File: config.mk
export PLATFORM = asap7
export DESIGN_NAME = ram_bytewise
export DESIGN_NICKNAME = d
export VERILOG_FILES = /design/src/rtl/ram_bytewise.sv
export SDC_FILE = /design/constraint.sdc
export NUM_CORES = 1
export LEC_CHECK = 0
export CORE_UTILIZATION = 45
export CORNER = BC
export CTS_CLUSTER_DIAMETER = 30
export CTS_CLUSTER_SIZE = 10
export DETAILED_ROUTE_END_ITERATION = 16
export DONT_BUFFER_PORTS = 1
export HOLD_SLACK_MARGIN = 3.0
export MAX_ROUTING_LAYER = M5
export PLACE_DENSITY = 0.67
export SLEW_MARGIN = 20
export SYNTH_ARGS = -nofsm -noshare
export SYNTH_HDL_FRONTEND = slang
export SYNTH_SLANG_ARGS = --single-unit
export TNS_END_PERCENT = 20
File: constraint.sdc
# times in ps, capacitances in fF
create_clock -name clk -period 290 [get_ports clk]
set_input_delay 0 -clock clk [delete_from_list [all_inputs] [get_ports clk]]
set_output_delay 0 -clock clk [all_outputs]
set_load 1 [all_outputs]
File: src/rtl/ram_bytewise.sv
// Byte-enabled single-port RAM with a hardware clear sequencer after reset.
// Define RAM_OUTREG_EN to add a second output register (2-cycle read latency).
`timescale 1ns/1ps
module ram_bytewise #(
  parameter int DATA_WIDTH = 32,
  parameter int ADDR_WIDTH = 5
) (
  input  logic                    clk,
  input  logic                    rst_n,
  input  logic                    ena,
  input  logic                    wena,
  input  logic [DATA_WIDTH/8-1:0] be,
  input  logic [ADDR_WIDTH-1:0]   addr,
  input  logic [DATA_WIDTH-1:0]   din,
  output logic [DATA_WIDTH-1:0]   dout,
  output logic                    rvalid,
  output logic                    busy
);

  localparam int NB    = DATA_WIDTH / 8;
  localparam int DEPTH = 1 << ADDR_WIDTH;
  localparam logic [ADDR_WIDTH-1:0] LAST = '1;

  typedef enum logic {
    CLEAR,
    READY
  } state_t;

  state_t                  state_q;
  logic [ADDR_WIDTH-1:0]   cnt_q;
  logic                    busy_q;
  logic [DATA_WIDTH-1:0]   mem_q [DEPTH];
  logic                    rd_d;
  logic                    wr_d;
  logic [DATA_WIDTH-1:0]   rdata_d;

  // Requests only count once the clear sequence has finished.
  always_comb begin
    rd_d    = (state_q == READY) && ena && !wena;
    wr_d    = (state_q == READY) && ena && wena;
    rdata_d = mem_q[addr];
  end

  // Clear sequencer: walk every address once, then open for access.
  always_ff @(posedge clk or negedge rst_n) begin
    if (!rst_n) begin
      state_q <= CLEAR;
      cnt_q   <= '0;
      busy_q  <= 1'b1;
    end else begin
      unique case (state_q)
        CLEAR: begin
          cnt_q <= cnt_q + 1'b1;
          if (cnt_q == LAST) begin
            state_q <= READY;
            busy_q  <= 1'b0;
          end
        end
        READY: begin
          busy_q <= 1'b0;
        end
        default: begin
          state_q <= CLEAR;
        end
      endcase
    end
  end

  // Array port: zero fill while clearing, byte-merged writes when ready.
  always_ff @(posedge clk) begin
    if (state_q == CLEAR) begin
      mem_q[cnt_q] <= '0;
    end else if (wr_d) begin
      for (int i = 0; i < NB; i++) begin
        if (be[i]) begin
          mem_q[addr][8*i +: 8] <= din[8*i +: 8];
        end
      end
    end
  end

`ifdef RAM_OUTREG_EN
  logic [DATA_WIDTH-1:0] dout1_q;
  logic                  rv1_q;
  logic [DATA_WIDTH-1:0] dout_q;
  logic                  rvalid_q;

  // First read stage captures the array word and holds between reads.
  always_ff @(posedge clk or negedge rst_n) begin
    if (!rst_n) begin
      dout1_q <= '0;
      rv1_q   <= 1'b0;
    end else begin
      rv1_q <= rd_d;
      if (rd_d) begin
        dout1_q <= rdata_d;
      end
    end
  end

  // Second stage retimes data and strobe together.
  always_ff @(posedge clk or negedge rst_n) begin
    if (!rst_n) begin
      dout_q   <= '0;
      rvalid_q <= 1'b0;
    end else begin
      dout_q   <= dout1_q;
      rvalid_q <= rv1_q;
    end
  end
`else
  logic [DATA_WIDTH-1:0] dout_q;
  logic                  rvalid_q;

  // Single read register; holds its value when no read is issued.
  always_ff @(posedge clk or negedge rst_n) begin
    if (!rst_n) begin
      dout_q   <= '0;
      rvalid_q <= 1'b0;
    end else begin
      rvalid_q <= rd_d;
      if (rd_d) begin
        dout_q <= rdata_d;
      end
    end
  end
`endif

  assign dout   = dout_q;
  assign rvalid = rvalid_q;
  assign busy   = busy_q;

endmodule

Yosys cells after proc, flatten, opt, wreduce, memory -nomap -nowiden --
Memories as Yosys holds them, arrays and structs flattened. A register that Yosys moved wholly into a read port is not among the register bits. Index checks and enable logic that the tools add are counted.
Word-level totals: output and inout bits 34, input bits 45, memories kept 1, flip-flop bits (word level) 8, RAM bits 1024, word-level logic and storage cells 39
Memories:
- mem_q | words 32, width 32, read ports 1, clocked after Yosys merged registers in 1, write ports 1, RTL line 32 | logic [DATA_WIDTH-1:0] mem_q [DEPTH];
Operators by class: multiplexer cells 24, bitwise logic cells 1, eq/ne operators 2, $add $sub $neg 1, reductions and logical operators 6
Operator list (number):
- $mux 32 | 1
- $reduce_or 32->1 | 1
- $mux 1 | 20
- $add 5x1->5 const B | 1
- $eq 5x5->1 const B | 1
- $mux 5 | 1
- $mux 4 | 1
- $logic_and 1x1->1 | 3
- $logic_not 1->1 | 2
- $ne 2x2->1 const B | 1
- $pmux 1 s2 | 1
- $not 1->1 | 1

Logic depth before layout (Yosys ltp) --
Gate-level depths: netlist (run 1).
depth after elaboration 7, mapped depth 10, depth with buffers taken out 6

Worst setup path after synthesis (run 1) --
No wires, ideal clock.
path type register to register, start register state_q, end memory mem_q[11][5], data arrival time 245.2 ps, setup time 15.1 ps, setup slack 29.8 ps, stages on the path, launching flop included 11, cells stage by stage DFFASRHQNx1 > INVx8 > BUFx8 > AND5x1 > AOI21x1 > BUFx6f > OR4x1 > BUFx6f > BUFx12f > NAND2x1 > OA21x2
On the way: cells in the longest elaborated chain, start to end 7, elaborated cells between the ends (all ways) 19, those cells by class mux: 16; reduce/logical: 3
Ends and longest elaborated chain:
- start, declared | RTL line 29 | state_t state_q;
- start signal, assigned | RTL line 47 | state_q <= CLEAR;
- start signal, assigned | RTL line 55 | state_q <= READY;
- start signal, assigned | RTL line 63 | state_q <= CLEAR;
- $logic_and 1x1->1 (2 in series) | RTL line 40 | wr_d = (state_q == READY) && ena && wena;
- $mux 1 | RTL line 73 | end else if (wr_d) begin
- $mux 1 | RTL line 71 | if (state_q == CLEAR) begin
- $mux 1 (not written as such) | RTL line 76 | mem_q[addr][8*i +: 8] <= din[8*i +: 8];
- $reduce_or 32->1 (no line)
- $mux 32 (no line) (tied with other cells)
- end, declared | RTL line 32
Parallel ways exist; a longest one is shown, timed or not.

Worst setup path in the final report (run 1) --
start input port addr[1], end memory mem_q[16][5]
On the way: cells in the longest elaborated chain, start to end 1
Ends and longest elaborated chain:
- start, declared | RTL line 13 | input logic [ADDR_WIDTH-1:0] addr,
- $mux 5 (no line)
No other way between the ends.

==> results.md, run 1 <==
- The total negative setup slack is 0 ps.
- The checks that failed: max-slew violations.
- On the worst path, the slowest cell contributes a delay of 36 ps.
- The region available for standard cell placement spans 1623 µm².
- The power per unit of standard cell area is 16470 nW/µm².
- The leading register cell type out of synthesis is DFFHQNx1_ASAP7_75t_R.
- Detailed routing placed a total of 8777 µm of wire on M3.
- In this run the number of H-tree levels came out at 3.
- Yosys attributes the largest share of cell area to DFFHQNx1_ASAP7_75t_R (41%), NAND2x1_ASAP7_75t_R (12%), AO21x1_ASAP7_75t_R (7.5%), NOR2x1_ASAP7_75t_R (5.1%), OA211x2_ASAP7_75t_R (4.7%).
- For the worst setup path, the data required time is 362 ps.
- The clock reaches the later pin of the worst-skew pair after 89 ps.
- For this run, the post-layout net count is 5832.
- The number of register bits inferred by synthesis is 1064.
- In the synthesized netlist, the number of instances is 5585.
- The clock transition time at the flip-flop clock pins of the worst setup and hold paths is 10 ps.
- In the synthesized netlist, the cells that appear most often are NAND2x1_ASAP7_75t_R (1050), DFFHQNx1_ASAP7_75t_R (1024), AO21x1_ASAP7_75t_R (628).
- Hold timing on the final database bottoms out at a slack of 12.51 ps.
- The M4 layer wire length in the routed design is 1858 µm.
- Headroom to the max-slew limit came out at -35.95%.
- Detailed placement ended at an HPWL of 11230 µm.
- For this design the top-level I/O count stands at 79.
- The register area is 313.8 µm².
- The die covers 1799 µm².
- The count of filler cells inserted in the layout is 7918.
- Setup violations remaining at the end of the flow were counted as 0.
- The chip width is 42.41 µm.
- On the critical path the largest part of the delay comes from simple AND/OR/NAND/NOR gates.
- In the finished design, the share of the clock period the worst path needs comes to 99.15%.
- The slack of the critical path is 2.459 ps.
- The hold violation total from the final report is 0.
- The final weighted congestion in routability-driven placement is 0.6339.
- The critical path arrival is 360 ps.
- Counting along the longest clock path gives a buffer depth of 3.
- Dividing the detail-routed wire length by the instance count gives 2.945 µm.
- After detailed routing, the number of remaining DRC violations is 0.
- The net switching share of the total power is 23.18%.
- NAND2x1_ASAP7_75t_R is the most common cell in the netlist.
- The clock drives 1064 sinks.
- In this run the static leakage power is 546.2 nW.
- The largest clock skew in the final design is 10.61 ps.
- Together, buffers and inverters on the worst path number 3.
- The multi-input combinational cells in the finished layout cover a total of 356.7 µm².
- Once layout is complete, the cells apart from fillers number 6184.
- Traced cell by cell, the critical path runs through BUFx16f > NOR2x1 > AND4x1 > AOI21x1 > OR4x1 > BUFx3 > NAND2x1 > OA21x2 > BUFx2.
- The synthesized area divided by synthesized cell count is 0.1316 µm².
- The total routing resource utilization after global routing is 15.36%.
- The area growth from synthesis to layout is 6.502%.
- The initial core utilization is 45.28%.
- The cell area that synthesis handed to floorplanning was 734.9 µm².
- After detailed routing, the total wire length is 18210 µm.
- The height of the chip is 42.41 µm.
- The final standard cell utilization of the core is 48.23%.
- The first detailed-routing pass took 6 iterations.
- The largest fanout of any net on the critical path is 98.
- STA classifies the critical path startpoint as an input pin.
- Before CTS, the worst setup slack after placement is 2.094 ps.
- In this run the worst hold path is classified as input pin to register.
- After the first detailed-routing iteration, the DRC count stood at 1278.
- Sequential cells account for 44.7% of the total power.
- Cells with a size suffix above 1 make up 29.24% of the layout.
- Row generation in the floorplan step produced 149 rows.
- The time the final worst path needs with I/O delays and setup is 287.5 ps.
- Internal power comes to 9.900 mW.
- The via count of the first global-routing pass was 44090.
- The post-detailed-route via-to-cell ratio is 8.267.
- The number of clock buffers added by TritonCTS is 116.
- Global routing finished with a remaining overflow of 0.
- The routed length on M2 is 7237 µm.
- Entering global routing, the biggest net connects 100 pins.
- The flow ran to the end, but the final reports show violations.
- Max-cap violations in this run came to 0.
- Summed over its instances, the top area cell type makes up 40.63% of the synthesized netlist area.
- The sequential-to-total area share from yosys stat is 42.70%.
- Of all flip-flops after synthesis, the portion carrying an async set or reset was 3.759%.
- The count of nets left with antenna violations once routing finished came out at 0.
- For this design, the slowest cell found on the critical path is NOR2x1_ASAP7_75t_R.
- The number of antenna diodes in the final layout is 0.
- Based on the critical path, the design can be clocked at up to 3478 MHz.
- Of the total power, combinational logic draws 8.4%.
- The number of warning messages in the yosys log is 1.
- The number of vias after detailed routing is 51130.
- The total placed cells including tap cells is 5710.
- The final-report max-slew violation count is 71.
- The cell taking the most area after synthesis is DFFHQNx1_ASAP7_75t_R.
- For the pin with the worst max-slew slack, the measured transition is 435.1 ps.
- The number of input and output port buffers inserted is 0.
- The global-route wire length before repair is 26500 µm.
- TritonCTS built the clock tree.
- The critical path is of the input pin to register type.
- The number of different library cells used by synthesis comes to 40.
- The clock network accounts for 47.0% of the total power.
- Setup repair after global routing left no endpoint under its margin.
- The maximum VDD drop is 0.009446 V.
- The critical path capture point type is a register.
- For this design the total switching power over the nets is 2.988 mW.
- The root cell of the clock tree is BUFx8_ASAP7_75t_R.
per-stage QoR:
stage,power [mW],cell area (µm²)
2_1_floorplan,6.695,736.6
3_3_place_gp,6.831,718.5
3_5_place_dp,6.833,718.5
4_1_cts,12.87,781.7
5_1_grt,13.13,782.6
6_report,12.89,782.6
power by group through the flow:
stage | sequential (mW) | combinational [mW] | clock, mW
6_report | 5.76 | 1.08 | 6.05
2_1_floorplan | 5.90 | 0.800 | 0
4_1_cts | 5.76 | 1.05 | 6.07
3_3_place_gp | 5.90 | 0.930 | 0
5_1_grt | 5.75 | 1.12 | 6.26
3_5_place_dp | 5.90 | 0.932 | 0
timing repair:
action	in CTS	in global routing
hold buffers	327	0
setup buffers	0	4
endpoints found under the hold margin	1097	0
resized for setup	0	1
setup endpoints to repair	0	180
cell type report:
type                       count  share of cell area (%)
tap                          373                   1.390
sequential                  1064                   40.09
tie                           40                  0.2236
clock buffer                 137                   4.877
multi-input combinational   3699                   45.57
timing repair buffer         529                   5.797
clock inverter                 5                  0.1472
inverter                     337                   1.900
tightest hold or removal path: stages:
cell	delay [ps]
BUFx2_ASAP7_75t_R	10
BUFx2_ASAP7_75t_R	13
BUFx2_ASAP7_75t_R	13
BUFx2_ASAP7_75t_R	14
AND2x2_ASAP7_75t_R	35
OA21x2_ASAP7_75t_R	24
cell families after synthesis:
| kind of cell | count (synthesis) | share of synthesized area (%) |
|---|---|---|
| AND/OR/NAND/NOR | 2125 | 25.99 |
| AO/OA/AOI/OAI | 1570 | 22.45 |
| flip-flops | 1064 | 42.70 |
| buffers and inverters | 822 | 8.799 |
| XOR/XNOR | 3 | 0.06547 |
| other | 1 | 0.005952 |
metal layers:
metal  share of wire [%]  GRT usage [%]  up-vias
M1                     -              -    19100
M4                    10          2.572      338
M6                     0              -        0
M7                     0              -        -
M2                    40          29.16    28680
M3                    48          24.12     3003
M5                   1.9          1.513        0
flip-flops by register name, summed over array words and instances, names as in the netlist:
register / count
dout: 32
rvalid: 1
busy: 1
cnt_q: 5
state_q: 1
mem_q: 1024
cell usage in the layout, fill, tap and decap left out, types with 150 or more instances in the layout:
cell | synthesis | layout
NAND2x1_ASAP7_75t_R | 1050 | 1049
BUFx2_ASAP7_75t_R | 271 | 344
BUFx3_ASAP7_75t_R | 72 | 150
AO21x1_ASAP7_75t_R | 628 | 628
OR4x1_ASAP7_75t_R | 155 | 155
OA21x2_ASAP7_75t_R | 251 | 251
AND2x2_ASAP7_75t_R | 305 | 305
AOI21x1_ASAP7_75t_R | 190 | 190
DFFHQNx1_ASAP7_75t_R | 1024 | 1024
NOR2x1_ASAP7_75t_R | 431 | 430
OA211x2_ASAP7_75t_R | 294 | 294
INVx1_ASAP7_75t_R | 336 | 335
path summary, 6_finish.rpt:
check,from,end,slack [ps],cells after the start
setup / recovery,addr[1],mem_q[16][5]$_DFFE_PP_,2,9
hold / removal,din[24],mem_q[28][24]$_DFFE_PP_,13,6
setup reg to reg,state_q$_DFF_PN0_,mem_q[30][9]$_DFFE_PP_,6,10
hold reg to reg,mem_q[27][4]$_DFFE_PP_,mem_q[27][4]$_DFFE_PP_,36,1
max in group asynchronous,rst_n,busy$_DFFE_PN1P_,197,7
min in group asynchronous,rst_n,dout[31]$_DFFE_PN0P_,14,7
No activity file was read; power rests on OpenSTA's default activity.
==> inputs of run 2 (changes only) <==
- MAX_ROUTING_LAYER: M5 -> unset
==> run 2 against run 1 <==
  * The run now ends clean
  * Clock skew fell by 0.91 ps
  * Core utilization fell by 0.057 points
  * Count of clock-buffer cells in the layout rose by 3
  * Sequential share of layout area barely moved
  * Flip-flop and latch count did not move
  * Worst hold slack got worse by 5.5 ps
  * Die area did not move
  * Global-route usage fell by 3.6 points
  * Sequential power barely moved
==> results.md, run 2 (same netlist as run 1, synthesis figures left out) <==
- The top-level I/O count is 79 (unchanged).
- The register bank with the most flops is mem_q (unchanged).
- The switching power of the nets is 2.943 mW (was 2.988 mW).
- The standby leakage power is 545.0 nW (was 546.2 nW).
- The final wirelength is 18210 µm (about the same).
- The critical path capture point type is a register (unchanged).
- The count of antenna-violating nets left after detailed routing is 0 (unchanged).
- The hold violation total from the final report is 0 (unchanged).
- The class of the most critical setup path is register to register (was input pin to register).
- The startpoint type of the worst setup path was a register (was input pin).
- The root cell of the clock tree was BUFx8_ASAP7_75t_R (unchanged).
- The detailed-placement wirelength estimate came to 11110 µm (was 11230 µm).
- The kind of path behind the tightest hold check is input pin to async pin (was input pin to register).
- The share of total power in combinational logic is 8.4% (about the same).
- The maximum VDD drop was 0.008683 V (was 0.009446 V).
- The remaining max-slew budget at the tightest pin was 27.51% (was -35.95%).
- The H-tree depth reported by CTS is 3 (unchanged).
- The number of diodes is 0 (unchanged).
- The final-report max-slew violation count came to 0 (was 71).
- The total CTS buffers is 116 (unchanged).
- The post-place setup slack is -0.2937 ps (was 2.094 ps).
- The signed area change from the synthesized netlist to the final layout is 6.375% (was 6.502%).
- The power per unit of standard cell area is 16400 nW/µm² (was 16470 nW/µm²).
- The total routing resource utilization after global routing is 11.75% (was 15.36%).
- The global routing M2 resource utilization is 28.97% (was 29.16%).
- The M3 wirelength from detailed routing is 8674 µm (was 8777 µm).
- The via count of the first global-routing pass was 44170 (was 44090).
- The most frequent standard cell in the layout excluding fill and tap cells was NAND2x1_ASAP7_75t_R (unchanged).
- The routed wirelength normalized by instance count is 2.944 µm (was 2.945 µm).
- The number of input and output port buffers inserted is 0 (unchanged).
- The final critical-path share of the clock period is 98.55% (was 99.15%).
- The required time of the worst setup path is 363 ps (was 362 ps).
- The register area is 313.8 µm² (unchanged).
- The pin count of the biggest net entering global routing is 100 (unchanged).
- The count of routing violations after the opening detailed-route iteration is 1442 (was 1278).
- The row count is 149 (unchanged).
- The remaining design rule violation count is 0 (unchanged).
- The clock sink total is 1064 (unchanged).
- The global-route wire length before repair is 26430 µm (was 26500 µm).
- The maximum clock frequency is 3499 MHz (was 3478 MHz).
- The internal power is 9.878 mW (was 9.900 mW).
- The routed length on M2 was 7104 µm (was 7237 µm).
- The clock tree from TritonCTS is built (unchanged).
- The later-pin clock latency in the skew report is 89 ps (about the same).
- The slew of the pin with the lowest slew margin is 232.0 ps (was 435.1 ps).
- The final standard cell utilization of the core is 48.17% (was 48.23%).
- The final weighted congestion in routability-driven placement is 0.5691 (was 0.6339).
- The instance area at placement came to 718.1 µm² (was 718.5 µm²).
- The M4 layer wire length in the routed design is 2053 µm (was 1858 µm).
- The number of vias after detailed routing is 51200 (was 51130).
- The iteration count of the initial detailed-routing pass came to 4 (was 6).
- The largest fanout of any net on the critical path is 19 (was 98).
- The count of endpoints failing setup in the final report is 0 (unchanged).
- The net switching share of the total power came to 22.95% (was 23.18%).
- The total overflow reported by the global router is 0 (unchanged).
- The clock transition time at the flip-flop clock pins of the worst setup and hold paths is 10 ps (about the same).
- The largest clock skew in the final design is 9.700 ps (was 10.61 ps).
- The combined area of the multi-input logic cells came to 356.7 µm² (about the same).
- Top library cells by usage in the layout, fill and taps aside: NAND2x1_ASAP7_75t_R (1050), DFFHQNx1_ASAP7_75t_R (1024), AO21x1_ASAP7_75t_R (629) (was NAND2x1_ASAP7_75t_R (1049), DFFHQNx1_ASAP7_75t_R (1024), AO21x1_ASAP7_75t_R (628)).
- The time the final worst path needs with I/O delays and setup is 285.8 ps (was 287.5 ps).
- The max-cap check violation count came to 0 (unchanged).
- The post-detailed-route via-to-cell ratio came to 8.275 (was 8.267).
- The sequential cell fraction of total power is 44.9% (was 44.7%).
- The share of total power in the clock network was 46.7% (was 47.0%).
- The height of the chip was 42.41 µm (unchanged).
- The post-layout total power is 12.82 mW (was 12.89 mW).
- Result of the run: completed (was finished, violations left).
- The total negative setup slack is 0 ps (unchanged).
- The post-route cell area is 781.7 µm² (was 782.6 µm²).
- The initial core utilization is 45.28% (unchanged).
- The M3 track demand over resource came to 23.73% (was 24.12%).
- Setup repair after global routing missed its margin: false (unchanged).
- The count of filler cells inserted in the layout is 7873 (was 7918).
- The flip-flop count of the largest register, all copies and words added was 1024 (unchanged).
- The area of the die is 1799 µm² (unchanged).
- The fraction of final layout cells sized beyond drive strength 1 is 29.24% (about the same).
- The global routing's busiest layer is M2 (unchanged).
- The slack of the critical path is 4.193 ps (was 2.459 ps).
- The standard cell core area is 1623 µm² (unchanged).
- The post-layout net count is 5835 (was 5832).
- The M4 capacity usage during global routing is 2.878% (was 2.572%).
- The maximum buffer depth of the clock tree was 3 (unchanged).
- The critical path arrival was 359 ps (was 360 ps).
- The chip width is 42.41 µm (unchanged).
## run 2: cell count changes in the layout (fill, tap and decap cells not counted)
cell / before / now
BUFx3_ASAP7_75t_R: 150 / 164
BUFx6f_ASAP7_75t_R: 50 / 42
CKINVDCx12_ASAP7_75t_R: 2 / 0
AO21x1_ASAP7_75t_R: 628 / 629
BUFx2_ASAP7_75t_R: 344 / 343
INVx8_ASAP7_75t_R: 3 / 2
NAND2x1_ASAP7_75t_R: 1049 / 1050
NAND2x2_ASAP7_75t_R: 11 / 10
NAND3x1_ASAP7_75t_R: 1 / 0
OAI21x1_ASAP7_75t_R: 61 / 62
## run 2: power groups by stage
stage	logic (mW)	registers (mW)	clock network, mW
after floorplan	0.800	5.90	0
after global placement	0.931	5.90	0
after detailed placement	0.934	5.90	0
after CTS	1.05	5.76	6.01
after global routing	1.11	5.76	6.20
final	1.07	5.76	5.99
## run 2: repair_timing
action,CTS,global route
gates resized for setup,0,0
endpoints found under the setup margin,4,140
pin swaps,1,1
hold buffers,317,5
cloned,1,1
hold endpoints to repair,1097,5
setup buffers,0,9
## run 2: path summary, 6_finish.rpt
kind | slack, ps | cells after the start | end | startpoint
worst max-delay path | 4 | 7 | mem_q[24][1]$_DFFE_PP_ | state_q$_DFF_PN0_
worst min-delay path | 7 | 6 | dout[28]$_DFFE_PN0P_ | rst_n
worst max register to register | 4 | 7 | mem_q[24][1]$_DFFE_PP_ | state_q$_DFF_PN0_
worst min register to register | 36 | 1 | mem_q[27][2]$_DFFE_PP_ | mem_q[27][2]$_DFFE_PP_
max in group asynchronous | 202 | 6 | busy$_DFFE_PN1P_ | rst_n
min in group clk | 7 | 5 | dout[25]$_DFFE_PN0P_ | addr[1]
## run 2: worst max-delay path: stages (launching register included)
cell	delay, ps
DFFASRHQNx1_ASAP7_75t_R	42
BUFx6f_ASAP7_75t_R	18
BUFx3_ASAP7_75t_R	26
AO21x1_ASAP7_75t_R	21
BUFx2_ASAP7_75t_R	15
OA211x2_ASAP7_75t_R	51
NAND2x1_ASAP7_75t_R	57
OA21x2_ASAP7_75t_R	27
## run 2: area by class of cell
cell class              instances  area share (%)
multi-input cells            3700           45.63
flip-flops and latches       1064           40.14
repair buffers                531           5.775
clock buffers                 140           4.911
inverters                     337           1.902
well taps                     373           1.391
tie cells                      40          0.2238
clock inverters                 2         0.03171
## run 2: per-layer routing
metal,vias to the layer above,share of wire [%]
M1,19110,-
M2,28460,39
M3,3282,48
M4,337,11
M5,4,2.1
M6,2,0.011
M7,-,0
## run 2: metrics by stage
step,hold WS [ps],instances
floorplan,-25.79,5624
global placement,-15.63,5711
detailed placement,-15.56,5711
CTS,3.361,6171
global route,2.815,6187
finish,7.045,6187
==> inputs of run 3 (changes only) <==
- CORE_UTILIZATION: 45 -> 55
- PLACE_DENSITY: 0.67 -> 0.78
==> run 3 against run 2 <==
  * Power grew 0.44%
  * Clock power grew 1%
  * First-iteration DRC count shrank 20%
  * Cell area grew 0.32%
  * Clock skew grew 2.3 ps
  * Global-route usage grew 1.9 points
  * Critical endpoint is now mem_q[14][15]$_DFFE_PP_
==> results.md, run 3 (same netlist as run 1, synthesis figures left out) <==
- The critical path arrival came to 365 ps (was 359 ps).
- The share of total power in the clock network was 47.1% (was 46.7%).
- The flip-flop count of the largest register, all copies and words added was 1024 (unchanged).
- The final-report max-slew violation count is 0 (unchanged).
- The number of input and output port buffers inserted is 0 (unchanged).
- The post-layout net count was 5865 (was 5835).
- The fraction of final layout cells sized beyond drive strength 1 is 29.69% (was 29.24%).
- The maximum clock frequency is 3505 MHz (was 3499 MHz).
- The kind of path behind the tightest hold check is input pin to register (was input pin to async pin).
- Result of the run: completed (unchanged).
- The path with the worst hold slack has its endpoint at mem_q[27][15]$_DFFE_PP_.
- The M4 layer wire length in the routed design is 2515 µm (was 2053 µm).
- The count of endpoints failing setup in the final report was 0 (unchanged).
- The slew of the pin with the lowest slew margin is 262.3 ps (was 232.0 ps).
- The switching power of the nets is 3.014 mW (was 2.943 mW).
- The via count of the first global-routing pass is 45260 (was 44170).
- The count of antenna-violating nets left after detailed routing is 0 (unchanged).
- The H-tree depth reported by CTS is 3 (unchanged).
- The iteration count of the initial detailed-routing pass was 7 (was 4).
- The register bank with the most flops was mem_q (unchanged).
- The post-cts sizing count is 0 (unchanged).
- The remaining design rule violation count came to 0 (unchanged).
- The maximum buffer depth of the clock tree is 3 (unchanged).
- The clock transition time at the flip-flop clock pins of the worst setup and hold paths is 9 ps (was 10 ps).
- The class of the most critical setup path was register to register (unchanged).
- The internal reg-to-reg setup slack is 5 ps (was 4 ps).
- The detailed-placement wirelength estimate came to 10870 µm (was 11110 µm).
- The final standard cell utilization of the core is 58.93% (was 48.17%).
- Top library cells by usage in the layout, fill and taps aside: NAND2x1_ASAP7_75t_R (1050), DFFHQNx1_ASAP7_75t_R (1024), AO21x1_ASAP7_75t_R (628) (was NAND2x1_ASAP7_75t_R (1050), DFFHQNx1_ASAP7_75t_R (1024), AO21x1_ASAP7_75t_R (629)).
- The source of the critical timing path was state_q$_DFF_PN0_ (unchanged).
- The most frequent standard cell in the layout excluding fill and tap cells was NAND2x1_ASAP7_75t_R (unchanged).
- The share of total power in combinational logic is 8.2% (was 8.4%).
- The height of the chip was 38.55 µm (was 42.41 µm).
- The final critical-path share of the clock period is 98.38% (was 98.55%).
- The count of filler cells inserted in the layout is 6362 (was 7873).
- The slowest stage cell on the critical path is NAND2x1_ASAP7_75t_R (unchanged).
- Critical-path cell list: BUFx6f > INVx8 > NAND3x2 > BUFx3 > AOI211x1 > BUFx6f > BUFx2 > NAND2x1 > AO21x1 (was BUFx6f > BUFx3 > AO21x1 > BUFx2 > OA211x2 > NAND2x1 > OA21x2).
- The standard cell core area was 1331 µm² (was 1623 µm²).
- The row count came to 135 (was 149).
- The time the final worst path needs with I/O delays and setup is 285.3 ps (was 285.8 ps).
- The critical hold path startpoint is din[15].
- The signed area change from the synthesized netlist to the final layout is 6.710% (was 6.375%).
- The origin of the critical flop-to-flop path is state_q$_DFF_PN0_ (unchanged).
- The capturing point of the worst reg2reg path is mem_q[14][15]$_DFFE_PP_ (was mem_q[24][1]$_DFFE_PP_).
- The later-pin clock latency in the skew report came to 94 ps (was 89 ps).
- Counting stages on the worst path, the most repeated cell is BUFx6f_ASAP7_75t_R.
- The cell depth of the worst hold path is 9.
- The startpoint type of the worst setup path is a register (unchanged).
- The max-cap check violation count is 0 (unchanged).
- The total negative setup slack was 0 ps (unchanged).
- The post-layout total power is 12.88 mW (was 12.82 mW).
- The root cell of the clock tree is BUFx8_ASAP7_75t_R (unchanged).
- The clock tree from TritonCTS is built (unchanged).
- The longest individual stage delay on the worst path is 42 ps (was 57 ps).
- The internal power is 9.864 mW (was 9.878 mW).
- The M3 wirelength from detailed routing is 8413 µm (was 8674 µm).
- The largest fanout of any net on the critical path is 18 (was 19).
- The hold violation total from the final report was 0 (unchanged).
- The global-route wire length before repair is 25660 µm (was 26430 µm).
- The total overflow reported by the global router was 0 (unchanged).
- The number of vias after detailed routing was 51880 (was 51200).
- The total placed cells including tap cells is 5692 (was 5711).
- Setup repair after global routing missed its margin: false (unchanged).
- The routed wirelength normalized by instance count is 2.802 µm (was 2.944 µm).
- The maximum VDD drop is 0.009672 V (was 0.008683 V).
- The final weighted congestion in routability-driven placement is 0.5948 (was 0.5691).
- The remaining max-slew budget at the tightest pin is 18.02% (was 27.51%).
- The post-detailed-route via-to-cell ratio is 8.387 (was 8.275).
- The top-level I/O count came to 79 (unchanged).
- The required time of the worst setup path is 369 ps (was 363 ps).
- The clock sink total came to 1064 (unchanged).
- The final wirelength is 17340 µm (was 18210 µm).
- The sequential cell fraction of total power was 44.7% (was 44.9%).
- The total CTS buffers is 116 (unchanged).
- The largest clock skew in the final design is 12.01 ps (was 9.700 ps).
- The power per unit of standard cell area is 16420 nW/µm² (was 16400 nW/µm²).
- The pin count of the biggest net entering global routing was 100 (unchanged).
- The critical path capture point type was a register (unchanged).
- The depth of the worst register-to-register path is 9 (was 7).
- The count of routing violations after the opening detailed-route iteration is 1147 (was 1442).
- The routed length on M2 was 6116 µm (was 7104 µm).
- The standby leakage power came to 549.0 nW (was 545.0 nW).
- The area of the die came to 1486 µm² (was 1799 µm²).
- The total routing resource utilization after global routing is 13.63% (was 11.75%).
- The final cell count without fillers came to 6186 (was 6187).
- The number of diodes was 0 (unchanged).
- The initial core utilization is 55.23% (was 45.28%).
- The net switching share of the total power is 23.40% (was 22.95%).
- The chip width is 38.55 µm (was 42.41 µm).
==> run 3: cell types whose count changed in the layout (fill, tap and decap cells not counted), sizes merged <==
cell,previous run,this run
AO21,648,647
BUF,671,701
CKINVDC,0,3
INV,339,342
OAI21,62,61
==> run 3: critical path, delay by kind of cell (launching register included) <==
family          cells  cell delay, ps
buf+inv             5             111
simple gates        2              57
compound gates      2              46
flops               1              41
==> run 3: repair_timing <==
item / CTS / global route
hold buffers: 338 / 2
setup buffers: 0 / 8
endpoints found under the setup margin: 0 / 106
endpoints found under the hold margin: 1097 / 3
==> run 3: metal layers <==
| metal | share of wire [%] | vias to the layer above | GRT usage (%) |
|---|---|---|---|
| M7 | 0 | - | 0 |
| M6 | 0 | 0 | 0 |
| M5 | 1.7 | 2 | 1.828 |
| M4 | 15 | 330 | 3.878 |
| M3 | 49 | 3884 | 27.87 |
| M2 | 35 | 28490 | 32.83 |
| M1 | - | 19170 | - |
==> run 3: layout make-up <==
class / instances / area [µm²] / area share (%)
Tie cell: 40 / 1.750 / 0.2231
Clock buffer: 138 / 37.50 / 4.782
Tap cell: 338 / 9.856 / 1.257
Multi-Input combinational cell: 3698 / 356.5 / 45.46
Clock inverter: 8 / 2.114 / 0.2696
Timing Repair Buffer: 563 / 47.85 / 6.102
Inverter: 337 / 14.87 / 1.896
Sequential cell: 1064 / 313.8 / 40.01
==> run 3: worst max path at each step <==
stage                                    endpoint  slack [ps]  cells past startpoint
after floorplan            mem_q[11][5]$_DFFE_PP_          30                     10
after global placement    mem_q[16][13]$_DFFE_PP_          11                      7
after detailed placement  mem_q[16][13]$_DFFE_PP_           9                      7
after CTS                 mem_q[13][18]$_DFFE_PP_           3                      8
after global routing       mem_q[7][20]$_DFFE_PP_         0.6                     11
final                     mem_q[14][15]$_DFFE_PP_           5                      9
==> run 3: through the flow <==
stage | setup slack (ps) | area (µm²) | hold WS (ps)
floorplan | 29.76 | 736.6 | -25.79
global placement | 10.58 | 718.8 | -15.73
detailed placement | 8.535 | 718.8 | -15.73
CTS | 2.695 | 783.1 | 3.264
global route | 0.5669 | 784.2 | 7.042
finish | 4.698 | 784.2 | 11.52
==> run 3: power groups by stage <==
stage | Combinational, mW | Sequential [mW] | Clock [mW]
final | 1.06 | 5.76 | 6.06
after CTS | 1.03 | 5.76 | 6.05
after floorplan | 0.800 | 5.90 | 0
after global routing | 1.09 | 5.76 | 6.25
after global placement | 0.914 | 5.90 | 0
after detailed placement | 0.919 | 5.90 | 0
